File: config.mk
export PLATFORM = asap7
export DESIGN_NAME = sum_control_unit
export DESIGN_NICKNAME = d
export VERILOG_FILES = /design/src/rtl/sum_ctrl_pkg.sv /design/src/rtl/sum_ctrl_watchdog.sv /design/src/rtl/sum_control_unit.sv
export SDC_FILE = /design/constraint.sdc
export NUM_CORES = 1
export LEC_CHECK = 0
export ABC_AREA = 1
export BUFFER_PORTS_ARGS = -buffer_cell BUFx3_ASAP7_75t_R
export CAP_MARGIN = 20
export CELL_PAD_IN_SITES_DETAIL_PLACEMENT = 0
export CELL_PAD_IN_SITES_GLOBAL_PLACEMENT = 1
export CORE_MARGIN = 1
export CORE_UTILIZATION = 25
export CORNER = TC
export CTS_BUF_LIST = BUFx16f_ASAP7_75t_R
export DETAILED_ROUTE_END_ITERATION = 10
export PLACE_DENSITY_LB_ADDON = 0.15
export REMOVE_ABC_BUFFERS = 1
export SLEW_MARGIN = 30
export SYNTH_ARGS = -nofsm -noshare
export SYNTH_HDL_FRONTEND = slang
export SYNTH_SLANG_ARGS = --single-unit
File: constraint.sdc
# times in ps, capacitances in fF
create_clock -name clk -period 238 [get_ports clk]
set_input_delay 0 -clock clk [delete_from_list [all_inputs] [get_ports clk]]
set_output_delay 0 -clock clk [all_outputs]
set_load 1 [all_outputs]
File: src/rtl/sum_ctrl_pkg.sv
// Shared definitions for the sum(1..10) control unit: FSM states and
// register-file address map.
package sum_ctrl_pkg;

    typedef enum logic [3:0] {
        S_IDLE     = 4'd0,
        S_INIT_I   = 4'd1,
        S_INIT_SUM = 4'd2,
        S_LOAD_ONE = 4'd3,
        S_CHECK    = 4'd4,
        S_ADD      = 4'd5,
        S_INC      = 4'd6,
        S_OUT      = 4'd7,
        S_DONE     = 4'd8,
        S_ERROR    = 4'd9
    } state_t;

    // Register map: R0 reads as zero, R1 = i, R2 = sum, R3 = constant 1
    localparam logic [1:0] REG_ZERO = 2'd0;
    localparam logic [1:0] REG_I    = 2'd1;
    localparam logic [1:0] REG_SUM  = 2'd2;
    localparam logic [1:0] REG_ONE  = 2'd3;

    // Loop bound evaluated by the datapath comparator (i <= LOOP_LIMIT)
    localparam int unsigned LOOP_LIMIT = 10;

endpackage

File: src/rtl/sum_ctrl_watchdog.sv
// Iteration counter for the control unit: cleared at run start, bumped on
// each ADD, saturating at MAX_ITER, with an equality flag for the FSM.
module sum_ctrl_watchdog #(
    parameter int unsigned MAX_ITER = 16,
    parameter int unsigned ITER_W   = 5
) (
    input  logic              clk,
    input  logic              reset,
    input  logic              clr,
    input  logic              incr,
    output logic [ITER_W-1:0] count,
    output logic              at_max
);

    localparam logic [ITER_W-1:0] MAX_VAL = ITER_W'(MAX_ITER);

    logic [ITER_W-1:0] count_q;
    logic [ITER_W-1:0] count_d;

    // Next count: clear wins, increment stops at the limit
    always_comb begin
        count_d = count_q;
        if (clr) begin
            count_d = '0;
        end else if (incr && (count_q != MAX_VAL)) begin
            count_d = count_q + 1'b1;
        end
    end

    // Counter register with asynchronous reset
    always_ff @(posedge clk or posedge reset) begin
        if (reset) begin
            count_q <= '0;
        end else begin
            count_q <= count_d;
        end
    end

    assign count  = count_q;
    assign at_max = (count_q == MAX_VAL);

endmodule

File: src/rtl/sum_control_unit.sv
// Moore control unit sequencing the register-file datapath to compute
// sum(i), i=1..10, with start/busy/done handshake and an iteration watchdog.
module sum_control_unit
    import sum_ctrl_pkg::*;
#(
    parameter int unsigned MAX_ITER = 16,
    parameter int unsigned ITER_W   = 5
) (
    input  logic              clk,
    input  logic              reset,
    input  logic              start,
    input  logic              iLe10,
    output logic              rfsrcmuxsel,
    output logic              rfwe,
    output logic [1:0]        waddr,
    output logic [1:0]        raddr1,
    output logic [1:0]        raddr2,
    output logic              outLoad,
    output logic              busy,
    output logic              done,
    output logic              error,
    output logic [ITER_W-1:0] iter_count
);

    state_t state_q;
    state_t state_d;
    logic   wd_at_max;

    sum_ctrl_watchdog #(
        .MAX_ITER (MAX_ITER),
        .ITER_W   (ITER_W)
    ) u_watchdog (
        .clk    (clk),
        .reset  (reset),
        .clr    (state_q == S_INIT_I),
        .incr   (state_q == S_ADD),
        .count  (iter_count),
        .at_max (wd_at_max)
    );

    // State register; async reset forces IDLE so all decoded outputs drop at once
    always_ff @(posedge clk or posedge reset) begin
        if (reset) begin
            state_q <= S_IDLE;
        end else begin
            state_q <= state_d;
        end
    end

    // Next-state logic; unused encodings fall back to IDLE
    always_comb begin
        state_d = S_IDLE;
        case (state_q)
            S_IDLE:     state_d = start ? S_INIT_I : S_IDLE;
            S_INIT_I:   state_d = S_INIT_SUM;
            S_INIT_SUM: state_d = S_LOAD_ONE;
            S_LOAD_ONE: state_d = S_CHECK;
            S_CHECK: begin
                if (!iLe10) begin
                    state_d = S_DONE;
                end else if (wd_at_max) begin
                    state_d = S_ERROR;
                end else begin
                    state_d = S_ADD;
                end
            end
            S_ADD:      state_d = S_INC;
            S_INC:      state_d = S_OUT;
            S_OUT:      state_d = S_CHECK;
            S_DONE:     state_d = S_IDLE;
            S_ERROR:    state_d = start ? S_INIT_I : S_ERROR;
            default:    state_d = S_IDLE;
        endcase
    end

    // Moore output decode: every datapath control is a function of state only
    always_comb begin
        rfsrcmuxsel = 1'b0;
        rfwe        = 1'b0;
        waddr       = REG_ZERO;
        raddr1      = REG_ZERO;
        raddr2      = REG_ZERO;
        outLoad     = 1'b0;
        busy        = 1'b0;
        done        = 1'b0;
        error       = 1'b0;
        case (state_q)
            S_INIT_I: begin
                rfsrcmuxsel = 1'b1;
                rfwe        = 1'b1;
                waddr       = REG_I;
                busy        = 1'b1;
            end
            S_INIT_SUM: begin
                rfwe        = 1'b1;
                waddr       = REG_SUM;
                busy        = 1'b1;
            end
            S_LOAD_ONE: begin
                rfsrcmuxsel = 1'b1;
                rfwe        = 1'b1;
                waddr       = REG_ONE;
                busy        = 1'b1;
            end
            S_CHECK: begin
                raddr1      = REG_I;
                busy        = 1'b1;
            end
            S_ADD: begin
                rfwe        = 1'b1;
                waddr       = REG_SUM;
                raddr1      = REG_I;
                raddr2      = REG_SUM;
                busy        = 1'b1;
            end
            S_INC: begin
                rfwe        = 1'b1;
                waddr       = REG_I;
                raddr1      = REG_I;
                raddr2      = REG_ONE;
                busy        = 1'b1;
            end
            S_OUT: begin
                raddr1      = REG_SUM;
                outLoad     = 1'b1;
                busy        = 1'b1;
            end
            S_DONE:  done  = 1'b1;
            S_ERROR: error = 1'b1;
            default: ;
        endcase
    end

endmodule
### Yosys cells after proc, flatten, opt, wreduce, memory -nomap -nowiden

Index checks and enable logic that the tools add are counted.

| word-level totals | value |
|---|---|
| register bits | 9 |
| output and inout port bits | 17 |
| input bits | 4 |
| logic and storage cells | 40 |

| cells by class | value |
|---|---|
| muxes and demuxes | 16 |
| add/subtract/negate cells | 1 |
| eq/ne operators | 11 |
| reductions and logical operators | 10 |

Operators by type and width:

| cell | number |
|---|---|
| 4-bit case mux with 8 select lines | 1 |
| 4-bit by 3-bit == test with 1-bit output, second input constant | 4 |
| 4-bit two-way mux | 3 |
| 5-bit two-way mux | 2 |
| 4-bit by 2-bit == test with 1-bit output, second input constant | 2 |
| 4-bit == test, second input constant | 2 |
| 2-bit case mux with 2 select lines | 2 |
| 2-bit OR reduction | 4 |
| 1-bit two-way mux | 7 |
| 7-bit OR reduction | 1 |
| 2-bit case mux with 3 select lines | 1 |
| 5-bit by 1-bit adder with 5-bit output, second input constant | 1 |
| 5-bit == test, second input constant | 1 |
| 5-bit inequality test, second input constant | 1 |
| 5-bit OR reduction | 1 |
| 4-bit by 1-bit == test with 1-bit output, second input constant | 1 |
| 4-bit zero test | 1 |
| 3-bit OR reduction | 1 |
| 2-bit nonzero test | 1 |
| 1-bit logical AND | 1 |

### Logic depth before layout (Yosys ltp)

Gate-level depths: netlist (run 1).

| logic depth | value |
|---|---|
| depth in word-level cells | 4 |
| gate-level depth with buffers | 7 |
| gate-level depth less buffers | 7 |

### Modules after synthesis

From an unflattened synthesis (run 1), not the netlist that was laid out.

| second synthesis, totals | value |
|---|---|
| cells, all modules | 92 |
| area, all modules | 11.416 µm² |

By module, submodules not included:

| module | area an instance (µm²) | seq. area each (µm²) | cells each | times used |
|---|---|---|---|---|
| sum_control_unit | 5.861 | 1.516 | 52 | 1 |
| sum_ctrl_watchdog | 5.555 | 1.895 | 40 | 1 |

### Worst setup path before layout (run 1)

OpenSTA, ideal clock, no wires.

| path | value |
|---|---|
| kind | flip-flop to flip-flop |
| from | register state_q[3] |
| to | register u_watchdog.count_q[4] (netlist: u_watchdog.count[4]) |
| period minus slack after synthesis | 222.1 ps |
| setup time | 21.4 ps |
| arrival | 200.7 ps |
| required time | 216.6 ps |
| cell stages (with the launch flop) | 7 |
| path buffers | 0 |
| slack | 15.9 ps |
| cells stage by stage | DFFASRHQNx1 -> AND2x4 -> INVx2 -> NOR2x2 -> AOI21x1 -> NAND2x1 -> NAND2x2 |

| on the way | value |
|---|---|
| word-level cells in the longest chain between the ends | 3 |
| elaborated cells on any way between the ends | 5 |
| classes of those cells | eq/ne (2); mux (1); reduce/logical (2) |

Ends and longest elaborated chain:

| item | RTL line | source |
|---|---|---|
| start, declared | sum_control_unit.sv:25 | `state_t state_q;` |
| start signal, assigned | sum_control_unit.sv:46 | `state_q <= state_d;` |
| 4-bit by 3-bit == test with 1-bit output | sum_control_unit.sv:36 | `.incr (state_q == S_ADD),` |
| 1-bit logical AND | sum_ctrl_watchdog.sv:25 | `end else if (incr && (count_q != MAX_VAL)) begin` |
| 2-bit nonzero test (no line) | n/a |  |
| end signal, assigned | sum_ctrl_watchdog.sv:35 | `count_q <= count_d;` |
| end, declared | sum_ctrl_watchdog.sv:17 | `logic [ITER_W-1:0] count_q;` |

Several ways; a longest one is shown, not always the timed one.
A chain may end at the register's enable or synchronous reset.

### Final worst setup path (run 1)

| path | value |
|---|---|
| from | register state_q[0] |
| to | output port rfwe |

| on the way | value |
|---|---|
| word-level cells in the longest chain between the ends | 3 |
| elaborated cells on any way between the ends | 7 |
| classes of those cells | eq/ne (5); mux (1); reduce/logical (1) |

Ends and longest elaborated chain:

| item | RTL line | source |
|---|---|---|
| 4-bit by 3-bit == test with 1-bit output (tied with other cells) | sum_control_unit.sv:87 | `case (state_q)` |
| 5-bit OR reduction (no line) * | n/a |  |
| 1-bit two-way mux * | sum_control_unit.sv:87 |  |
| end, declared | sum_control_unit.sv:14 | `output logic rfwe,` |

Every way passes the cells marked *; elsewhere a longest branch is shown, timed or not.

==> results of run 1 <==
stage by stage:
stage,instance area (um2),TNS [ps]
6_report,17.15,0
5_1_grt,17.15,-4.269
4_1_cts,17.12,0
3_5_place_dp,15.66,0
3_3_place_gp,15.66,0
2_1_floorplan,12.10,0
sequential cells by signal (all words and copies together), names as in the netlist:
| signal | count |
|---|---|
| state_q | 4 |
| u_watchdog.count | 5 |
Yosys cell counts:
library cell  count
NAND2x2           5
DFFASRHQNx1       9
AND2x2            2
INVx4             1
TIEHIx1           1
OR3x1             2
BUFx2             1
OA21x2            1
AND3x2            2
BUFx4f            1
AND3x4            1
NOR2x2            2
INVx1            10
NOR2x1           11
INVx3             1
NAND3x1           2
NAND2x1          13
AO21x2            1
AO21x1            7
NOR3x2            1
AND2x4            1
AND3x1            3
INVx2             8
AOI21x1           6
OAI21x1           7
area by class of cell:
| type | instances | area, um2 |
|---|---|---|
| fillers | 238 | 29.15 |
| multi-input cells | 67 | 7.290 |
| flip-flops and latches | 9 | 3.412 |
| repair buffers | 29 | 2.479 |
| well taps | 50 | 1.458 |
| inverters | 20 | 1.108 |
| clock buffers | 3 | 0.9623 |
| tie cells | 9 | 0.3937 |
| clock inverters | 1 | 0.04374 |
critical path, stage by stage, from the launching register on:
cell and delay, ps:
DFFASRHQNx1 77, INVx4 18, NAND2x1 33, AND3x2 35
AO21x2 17, BUFx3 16
cell families (layout without fill, tap and decap cells):
kind of cell	after synthesis	after routing	synth area share
AO/OA/AOI/OAI	22	22	0.1954
other	1	9	0.003663
flip-flops	9	9	0.2857
buffers and inverters	22	53	0.1050
AND/OR/NAND/NOR	45	45	0.4103
power breakdown:
part           leakage [nW]  switching (mW)  internal, mW
clock                  1.56          0.0250        0.0876
sequential             1.43          0.0234        0.0615
combinational          11.8           0.162         0.136
cell usage in the layout (no fill, tap or decap), types with 3 or more instances in the layout:
cell type	synthesis	final
BUFx3	0	25
NAND2x1	13	13
NOR2x1	11	11
INVx1	10	9
INVx2	8	9
DFFASRHQNx1	9	9
TIEHIx1	1	9
OAI21x1	7	7
AO21x1	7	7
AOI21x1	6	6
NAND2x2	5	5
BUFx2	1	4
AND3x1	3	3
BUFx16f	0	3
per-layer routing:
metal | share of wire | routed length (um) | vias up | GRT usage
M3 | 0.48 | 121 | 43 | 0.08523
M2 | 0.39 | 99 | 486 | 0.08882
M6 | 0 | 0 | 0 | 0
M7 | 0 | 0 | - | 0
M1 | - | - | 374 | -
M5 | 0.048 | 12 | 0 | 0.01209
M4 | 0.068 | 17 | 17 | 0.02099
path summary, 6_finish.rpt:
kind	startpoint	to	slack, ps	depth (start not counted)
min in group clk	iLe10	state_q[2]	5	4
worst min register to register	u_watchdog.count[1]	u_watchdog.count[1]	81	3
worst max register to register	state_q[0]	u_watchdog.count[4]	8	6
worst min-delay path	reset	u_watchdog.count[1]	2	3
worst max-delay path	state_q[0]	rfwe	5	5
max in group asynchronous	reset	state_q[2]	218	3
timing repair:
| action | in CTS | in global routing |
|---|---|---|
| resized for setup | 2 | 2 |
| hold buffers | 4 | 0 |
| pin swaps | 1 | 3 |
| setup buffers | 1 | 0 |
| hold endpoints to repair | 10 | 0 |
| setup endpoints to repair | 1 | 5 |
==> results by group, run 1 <==
Outcome
  – Status: complete, no violations

Logic synthesis
  – Seq cells post-synth: 9
  – Avg Cell Area, Syn: between 0.1 and 0.15 um2
  – Synthesized area: approximately 12 um2
  – Yosys warning count: 1
  – Top cell type's share of synthesized area: 0.2857
  – Sequential fraction of the synthesis area: 0.2857
  – Synth Instances: 99
  – Post-synth cell types: 25
  – Top cells by area, synth: DFFASRHQNx1, NAND2x1, NOR2x1, OAI21x1, NAND2x2
  – Synth area leader: DFFASRHQNx1

Power and ir drop
  – Max IR drop VDD: between 0.004 and 0.005 V
  – Power per cell area: 28940 nW/um2
  – Pwr Total: between 0.4 and 0.5 mW
  – Leakage: roughly 15 nW

STA
  – Post-route setup slack: between 5 and 6 ps
  – Fin. max-slew vios: 0
  – RSZ-0062 raised after global routing: yes
  – Tightest Pin Transition: 87.86 ps
  – Relative slew slack: 0.7254
  – Min Hold Slack: 1.535 ps
  – Post-layout min period: ~230 ps
  – Period utilization: 0.9770
  – Count of final setup violators: 0
  – Max Freq: 4300 MHz
  – Clock skew: around 1.3 ps
  – Final Hold Vio Count: 0

Flow run
  – Number of max-cap violations: 0

Clock network
  – CTS Buffer Depth: 2
  – CTS buffer count: 3
  – CTS root buf: BUFx16f
  – Clock sinks: 9
  – Clock Latency Late Sink: about 35 ps
  – CTS clock-pin slew for the worst setup and hold paths: 8 ps
  – H-tree Lvls: 1
  – CTS tree: built

Detailed routing
  – Aggregate routed wire length: 251 um
  – Detailed Routing Iterations Pass 1: 2
  – Antenna Nets Post-Route: 0
  – Routed wire per std cell: between 1 and 1.5 um
  – Drc violations: 0
  – Drt initial violations: 23
  – Vias per Instance: 4.894
  – Total vias in the final route: 920

Hold path
  – Tightest Hold Check Type: in -> async

Floorplan
  – Die Y: between 8 and 9 um
  – Initial Util: 0.2580
  – Die X-Extent: between 8 and 9 um
  – Core area: roughly 46 um2
  – Cell Rows: 25
  – Top Ports: 21
  – DIE AREA: 79.41 um2

Layout
  – Nets@finish: ~140
  – Layout cell share with drive strength beyond 1: 0.4348
  – Non-Filler Instances: roughly 190
  – Final core occ: 0.3704
  – Layout area overhead: 43.59%
  – Antenna cells: 0

Setup path
  – Worst setup path class: reg -> out
  – Crit. End Element: output port
  – Largest fanout on the critical path: 5
  – Startpoint Class: register
  – Critical path data required time: 238 ps
  – CP Data Arrival Time: ~230 ps

Placed design
  – Post-DP HPWL: 205.7 um
  – IO buf count: 20
  – Gp weighted congestion: approximately 0.49
  – Placed cells: ~180
  – DP Worst Slack: 7.975 ps

Global routing
  – Vias in the first global route: 891
  – GR Util All Layers: 0.04266
  – Grt total ovfl: 0
  – First-pass GRT wire length: roughly 420 um
  – Pin count of the biggest net entering global routing: 10
(Power assumes the default switching activity.)
==> run 2, diff against run 1 <==
- SETUP_SLACK_MARGIN: unset -> 40.0
==> results by group, run 2 (same netlist as run 1, synthesis figures left out) <==
Power and ir drop
  – Leakage: between 15 and 20 nW
  – Power per cell area: about 31000 nW/um2
  – Pwr Total: ~0.60 mW
  – Max IR drop VDD: 0.004860 V

Floorplan
  – Core area: around 46 um2
  – Top Ports: 21
  – Cell Rows: 25
  – Die Y: between 8 and 9 um
  – DIE AREA: around 79 um2
  – Initial Util: 0.2580
  – Die X-Extent: slightly below 9 um

Global routing
  – First-pass GRT wire length: ~460 um
  – Global Route M4 Usage: 0.02151
  – Grt total ovfl: 0
  – M2 usage: 0.09539
  – Vias in the first global route: 995
  – M3 Use GR: 0.09862
  – GR Util All Layers: 0.04692
  – Top Usage Layer GRT: M3
  – Pin count of the biggest net entering global routing: 10

Clock network
  – Clock sinks: 9
  – CTS Buffer Depth: 2
  – CTS tree: built
  – CTS buffer count: 3
  – CTS root buf: BUFx16f
  – Clock Latency Late Sink: between 30 and 40 ps
  – H-tree Lvls: 1
  – CTS clock-pin slew for the worst setup and hold paths: approximately 8 ps

Layout
  – Most frequent cells in the layout: BUFx3, NAND2x1, DFFASRHQNx1, TIEHIx1
  – Layout area overhead: 63.25%
  – Non-Filler Instances: 205
  – Antenna cells: 0
  – Final core occ: 0.4211
  – Commonest non-fill, non-tap cell in the layout: BUFx3
  – Nets@finish: 160
  – Max FFs per register: 5
  – Layout cell share with drive strength beyond 1: 0.5290
  – Fillers: approximately 250

STA
  – Count of final setup violators: 0
  – Relative slew slack: 0.7167
  – Period utilization: 0.9709
  – Fin. max-slew vios: 0
  – Clock skew: roughly 1.3 ps
  – Tightest Pin Transition: a little over 90 ps
  – Max Freq: approximately 4300 MHz
  – Post-route setup slack: slightly below 7 ps
  – RSZ-0062 raised after global routing: yes
  – Post-layout min period: about 230 ps
  – Final Hold Vio Count: 0

Setup path
  – Worst path bufs/invs: 2
  – Critical path data required time: between 200 and 250 ps
  – Crit-path slowest cell: DFFASRHQNx1
  – Worst path max stage delay: approximately 77 ps
  – Worst setup path class: reg -> out
  – Crit. End Element: output port
  – Largest fanout on the critical path: 5
  – CP Data Arrival Time: 231 ps
  – Largest delay share family, worst path: flip-flops
  – Startpoint Class: register
  – Cells along the critical path: INVx4, NAND2x2, NOR2x2, AO21x1, BUFx3

Flow run
  – Number of max-cap violations: 0

Detailed routing
  – Routed wire per std cell: about 1.4 um
  – Detailed Routing Iterations Pass 1: 2
  – Drc violations: 0
  – Aggregate routed wire length: roughly 280 um
  – Vias per Instance: just under 5
  – Drt initial violations: 6
  – Antenna Nets Post-Route: 0
  – Total vias in the final route: approximately 1000

Placed design
  – DP Worst Slack: 7.975 ps
  – IO buf count: 20
  – Gp weighted congestion: 0.4856
  – Placed cells: roughly 180
  – Post-DP HPWL: approximately 200 um

Hold path
  – Tightest Hold Check Type: in -> async

Outcome
  – Status: complete, no violations
==> run 2: cell types whose count changed in the layout (fill, tap and decap cells not counted), sizes merged <==
cell  previous run  this run
BUF             32        49
==> run 2: through the flow <==
stage / hold slack, ps / TNS (ps) / cell area (um2)
CTS: 2.527 / 0 / 18.66
detailed placement: 12.28 / 0 / 15.66
floorplan: -3.631 / 0 / 12.10
finish: 2.364 / 0 / 19.49
global route: 6.347 / -3.464 / 19.49
global placement: 12.23 / 0 / 15.66
==> run 2: layout make-up <==
class	count	area, um2	area share
Clock buffer	3	0.9623	0.04936
Clock inverter	1	0.04374	0.002244
Inverter	20	1.166	0.05984
Multi-Input combinational cell	67	7.684	0.3942
Sequential cell	9	3.412	0.1750
Tap cell	50	1.458	0.07479
Tie cell	9	0.3937	0.02019
Timing Repair Buffer	46	4.374	0.2244
==> run 2: power by group <==
group | switching [mW] | internal, mW
Sequential | 0.0218 | 0.0615
Clock | 0.0250 | 0.0876
Combinational | 0.193 | 0.211
Total | 0.240 | 0.360
==> run 2: per-layer routing <==
layer / share of wire / wire (um)
M7: 0 / 0
M6: 0 / 0
M2: 0.39 / 108
M5: 0.040 / 11
M3: 0.51 / 141
M4: 0.058 / 16
==> run 2: path summary, 6_finish.rpt <==
check / startpoint / end / slack, ps / cells past startpoint
max in group asynchronous: reset / state_q[2] / 217 / 3
min in group clk: start / state_q[3] / 8 / 4
hold reg to reg: u_watchdog.count[1] / u_watchdog.count[1] / 81 / 3
hold / removal: reset / u_watchdog.count[1] / 2 / 3
setup / recovery: state_q[0] / waddr[1] / 7 / 5
setup reg to reg: state_q[0] / u_watchdog.count[4] / 8 / 7
==> run 2: worst register-to-register path, delay by kind of cell (launching register included) <==
family,cells,stage delay (ps)
flip-flops,1,78
AND/OR/NAND/NOR,4,77
buffers and inverters,2,34
AO/OA/AOI/OAI,1,23
==> run 2: repair_timing <==
action	in CTS	in global routing
setup endpoints to repair	18	20
resized for setup	12	8
setup buffers	13	5
hold endpoints to repair	10	0
pin swaps	17	5
hold buffers	4	0
==> run 3, diff against run 2 <==
- SYNTH_HIERARCHICAL: unset -> 1
- SYNTH_MINIMUM_KEEP_SIZE: unset -> 0
==> results by group, run 3 <==
Floorplan
  – Cell Rows: 24
  – Die Y: between 8 and 9 um
  – DIE AREA: about 77 um2
  – Initial Util: 0.2631
  – Core area: 43.39 um2
  – Top Ports: 21
  – Die X-Extent: approximately 9 um

Setup path
  – Largest fanout on the critical path: 5
  – Reg2Reg Launch Point: state_q[0]
  – Worst R2R Setup Slack: between 20 and 30 ps
  – Startpoint Class: register
  – R2R Path End: u_watchdog/count[0]
  – Worst setup path class: reg -> out
  – Crit. End Element: output port
  – CP Data Arrival Time: ~220 ps
  – Cell count of the worst reg-to-reg path: 8
  – Critical path data required time: about 240 ps

Logic synthesis
  – Seq cells post-synth: 9
  – Yosys warning count: 33
  – Synth Instances: between 90 and 100
  – Post-synthesis xor/xnor area fraction: 0
  – Post-synth top cells: INVx1, NOR2x1, DFFASRHQNx1
  – Post-synth cell types: 22
  – Synth area leader: DFFASRHQNx1
  – Most used DFF post-synth: DFFASRHQNx1
  – Most common cell in the netlist: INVx1
  – Avg Cell Area, Syn: approximately 0.12 um2
  – Compound-cell area share of the yosys netlist: 0.1660
  – Largest family of logic cells by synthesized area: simple AND/OR/NAND/NOR gates
  – Synthesized area: around 11 um2
  – Top cell type's share of synthesized area: 0.2989
  – Adder-Cell Fraction of Synth Area: 0
  – Async S/R FF share, synth: 1.000
  – Simple-gate share of the synthesized area: 0.4049
  – Top cells by area, synth: DFFASRHQNx1, NOR2x2, NOR2x1, AOI21x1, OAI21x1
  – Sequential fraction of the synthesis area: 0.2989

Layout
  – Most frequent cells in the layout: BUFx3, NOR2x2, INVx1, DFFASRHQNx1, TIEHIx1
  – Layout cell share with drive strength beyond 1: 0.6067
  – Layout area overhead: 65.65%
  – Non-Filler Instances: a little under 200
  – Nets@finish: approximately 160
  – Antenna cells: 0
  – Commonest non-fill, non-tap cell in the layout: BUFx3
  – Final core occ: 0.4358
  – Layout Cell Area excl Fill: 18.91 um2
  – Max FFs per register: 5
  – Fillers: 250

Global routing
  – Vias in the first global route: a little over 900
  – Grt total ovfl: 0
  – Top Usage Layer GRT: M2
  – M2 usage: 0.09104
  – GR Util All Layers: 0.04233
  – M3 Use GR: 0.08250
  – Pin count of the biggest net entering global routing: 6
  – Global Route M4 Usage: 0.01501
  – First-pass GRT wire length: between 400 and 500 um

STA
  – Period utilization: 0.9034
  – Relative slew slack: 0.7871
  – Tightest Pin Transition: around 68 ps
  – Setup tns final: 0 ps
  – Post-route setup slack: ~23 ps
  – Min Hold Slack: about 5.4 ps
  – Max Freq: approximately 4700 MHz
  – Fin. max-slew vios: 0
  – Count of final setup violators: 0
  – Final Hold Vio Count: 0
  – Clock skew: between 1 and 1.5 ps
  – RSZ-0062 raised after global routing: yes
  – Post-layout min period: ~220 ps

Detailed routing
  – Drt initial violations: 0
  – Vias per Instance: just under 5
  – Drc violations: 0
  – Antenna Nets Post-Route: 0
  – Aggregate routed wire length: about 240 um
  – Total vias in the final route: 951
  – Detailed Routing Iterations Pass 1: 1
  – Routed wire per std cell: 1.227 um

Power and ir drop
  – Net Switching: approximately 0.21 mW
  – Power per cell area: ~28000 nW/um2
  – Comb power frac: 0.655
  – Leakage: 17.81 nW
  – Clock power frac: 0.209
  – Sequential Power Share: 0.135
  – Max IR drop VDD: ~0.0055 V
  – Pwr Total: 0.5370 mW
  – Sw Ratio: 0.3883
  – P_int: between 0.3 and 0.4 mW

Placed design
  – DP Worst Slack: between 15 and 20 ps
  – Gp weighted congestion: about 0.5
  – Post-DP HPWL: 199.1 um
  – Placed cells: 171
  – Placed Area: between 15 and 20 um2
  – IO buf count: 20

Hold path
  – Hold EP: state_q[0]
  – Hold depth: 4
  – Tightest Hold Check Type: in -> reg
  – Hold path start: iLe10

Clock network
  – CTS tree: built
  – CTS buffer count: 3
  – CTS Buffer Depth: 2
  – H-tree Lvls: 1
  – Clock Latency Late Sink: around 35 ps
  – Clock sinks: 9
  – CTS clock-pin slew for the worst setup and hold paths: between 7 and 8 ps
  – CTS root buf: BUFx16f

Flow run
  – Number of max-cap violations: 0

Outcome
  – Status: complete, no violations
run 3: worst max-delay path by stage:
| stage | slack (ps) | startpoint | depth (start not counted) | to |
|---|---|---|---|---|
| floorplan | -10 | state_q[3] | 6 | u_watchdog/count[3] |
| global placement | 24 | state_q[1] | 8 | u_watchdog/count[3] |
| detailed placement | 18 | state_q[1] | 8 | u_watchdog/count[0] |
| CTS | 24 | state_q[2] | 6 | raddr2[1] |
| global route | 17 | state_q[0] | 8 | u_watchdog/count[0] |
| finish | 23 | state_q[2] | 6 | waddr[0] |
run 3: area by class of cell:
type                            count  area, um2  share of cell area
Clock inverter                      1    0.04374            0.002313
Multi-Input combinational cell     58      6.882              0.3639
Clock buffer                        3     0.9623             0.05089
Timing Repair Buffer               50      4.709              0.2490
Tap cell                           48      1.400             0.07402
Tie cell                            9     0.3937             0.02082
Sequential cell                     9      3.412              0.1804
Inverter                           20      1.108             0.05860
run 3: metal layers:
| metal | share of wire | wire [um] |
|---|---|---|
| M7 | 0 | 0 |
| M6 | 0 | 0 |
| M5 | 0.049 | 12 |
| M4 | 0.058 | 14 |
| M3 | 0.48 | 116 |
| M2 | 0.41 | 99 |
run 3: kinds of logic (layout without fill, tap and decap cells):
kind of cell    count (synthesis)  after routing
compound gates                 17             17
buf+inv                        23             74
flops                           9              9
other cells                     2              9
simple gates                   41             41
run 3: critical path, stage by stage, from the launching register on:
cell         delay [ps]
DFFASRHQNx1          69
INVx3                15
NAND2x2              16
BUFx6f               25
NOR2x2               10
AO21x2               25
BUFx3                18
run 3: power by group through the flow:
stage	Sequential [mW]	Clock [mW]	Combinational [mW]
2_1_floorplan	0.0819	0	0.158
3_3_place_gp	0.0737	0	0.256
3_5_place_dp	0.0735	0	0.256
4_1_cts	0.0727	0.112	0.339
5_1_grt	0.0739	0.114	0.368
6_report	0.0728	0.112	0.352
run 3: repair_timing:
action,CTS,global route
pin swaps,11,4
endpoints found under the setup margin,18,20
setup buffers,17,1
resized for setup,13,7
hold buffers,5,0
hold endpoints to repair,11,0
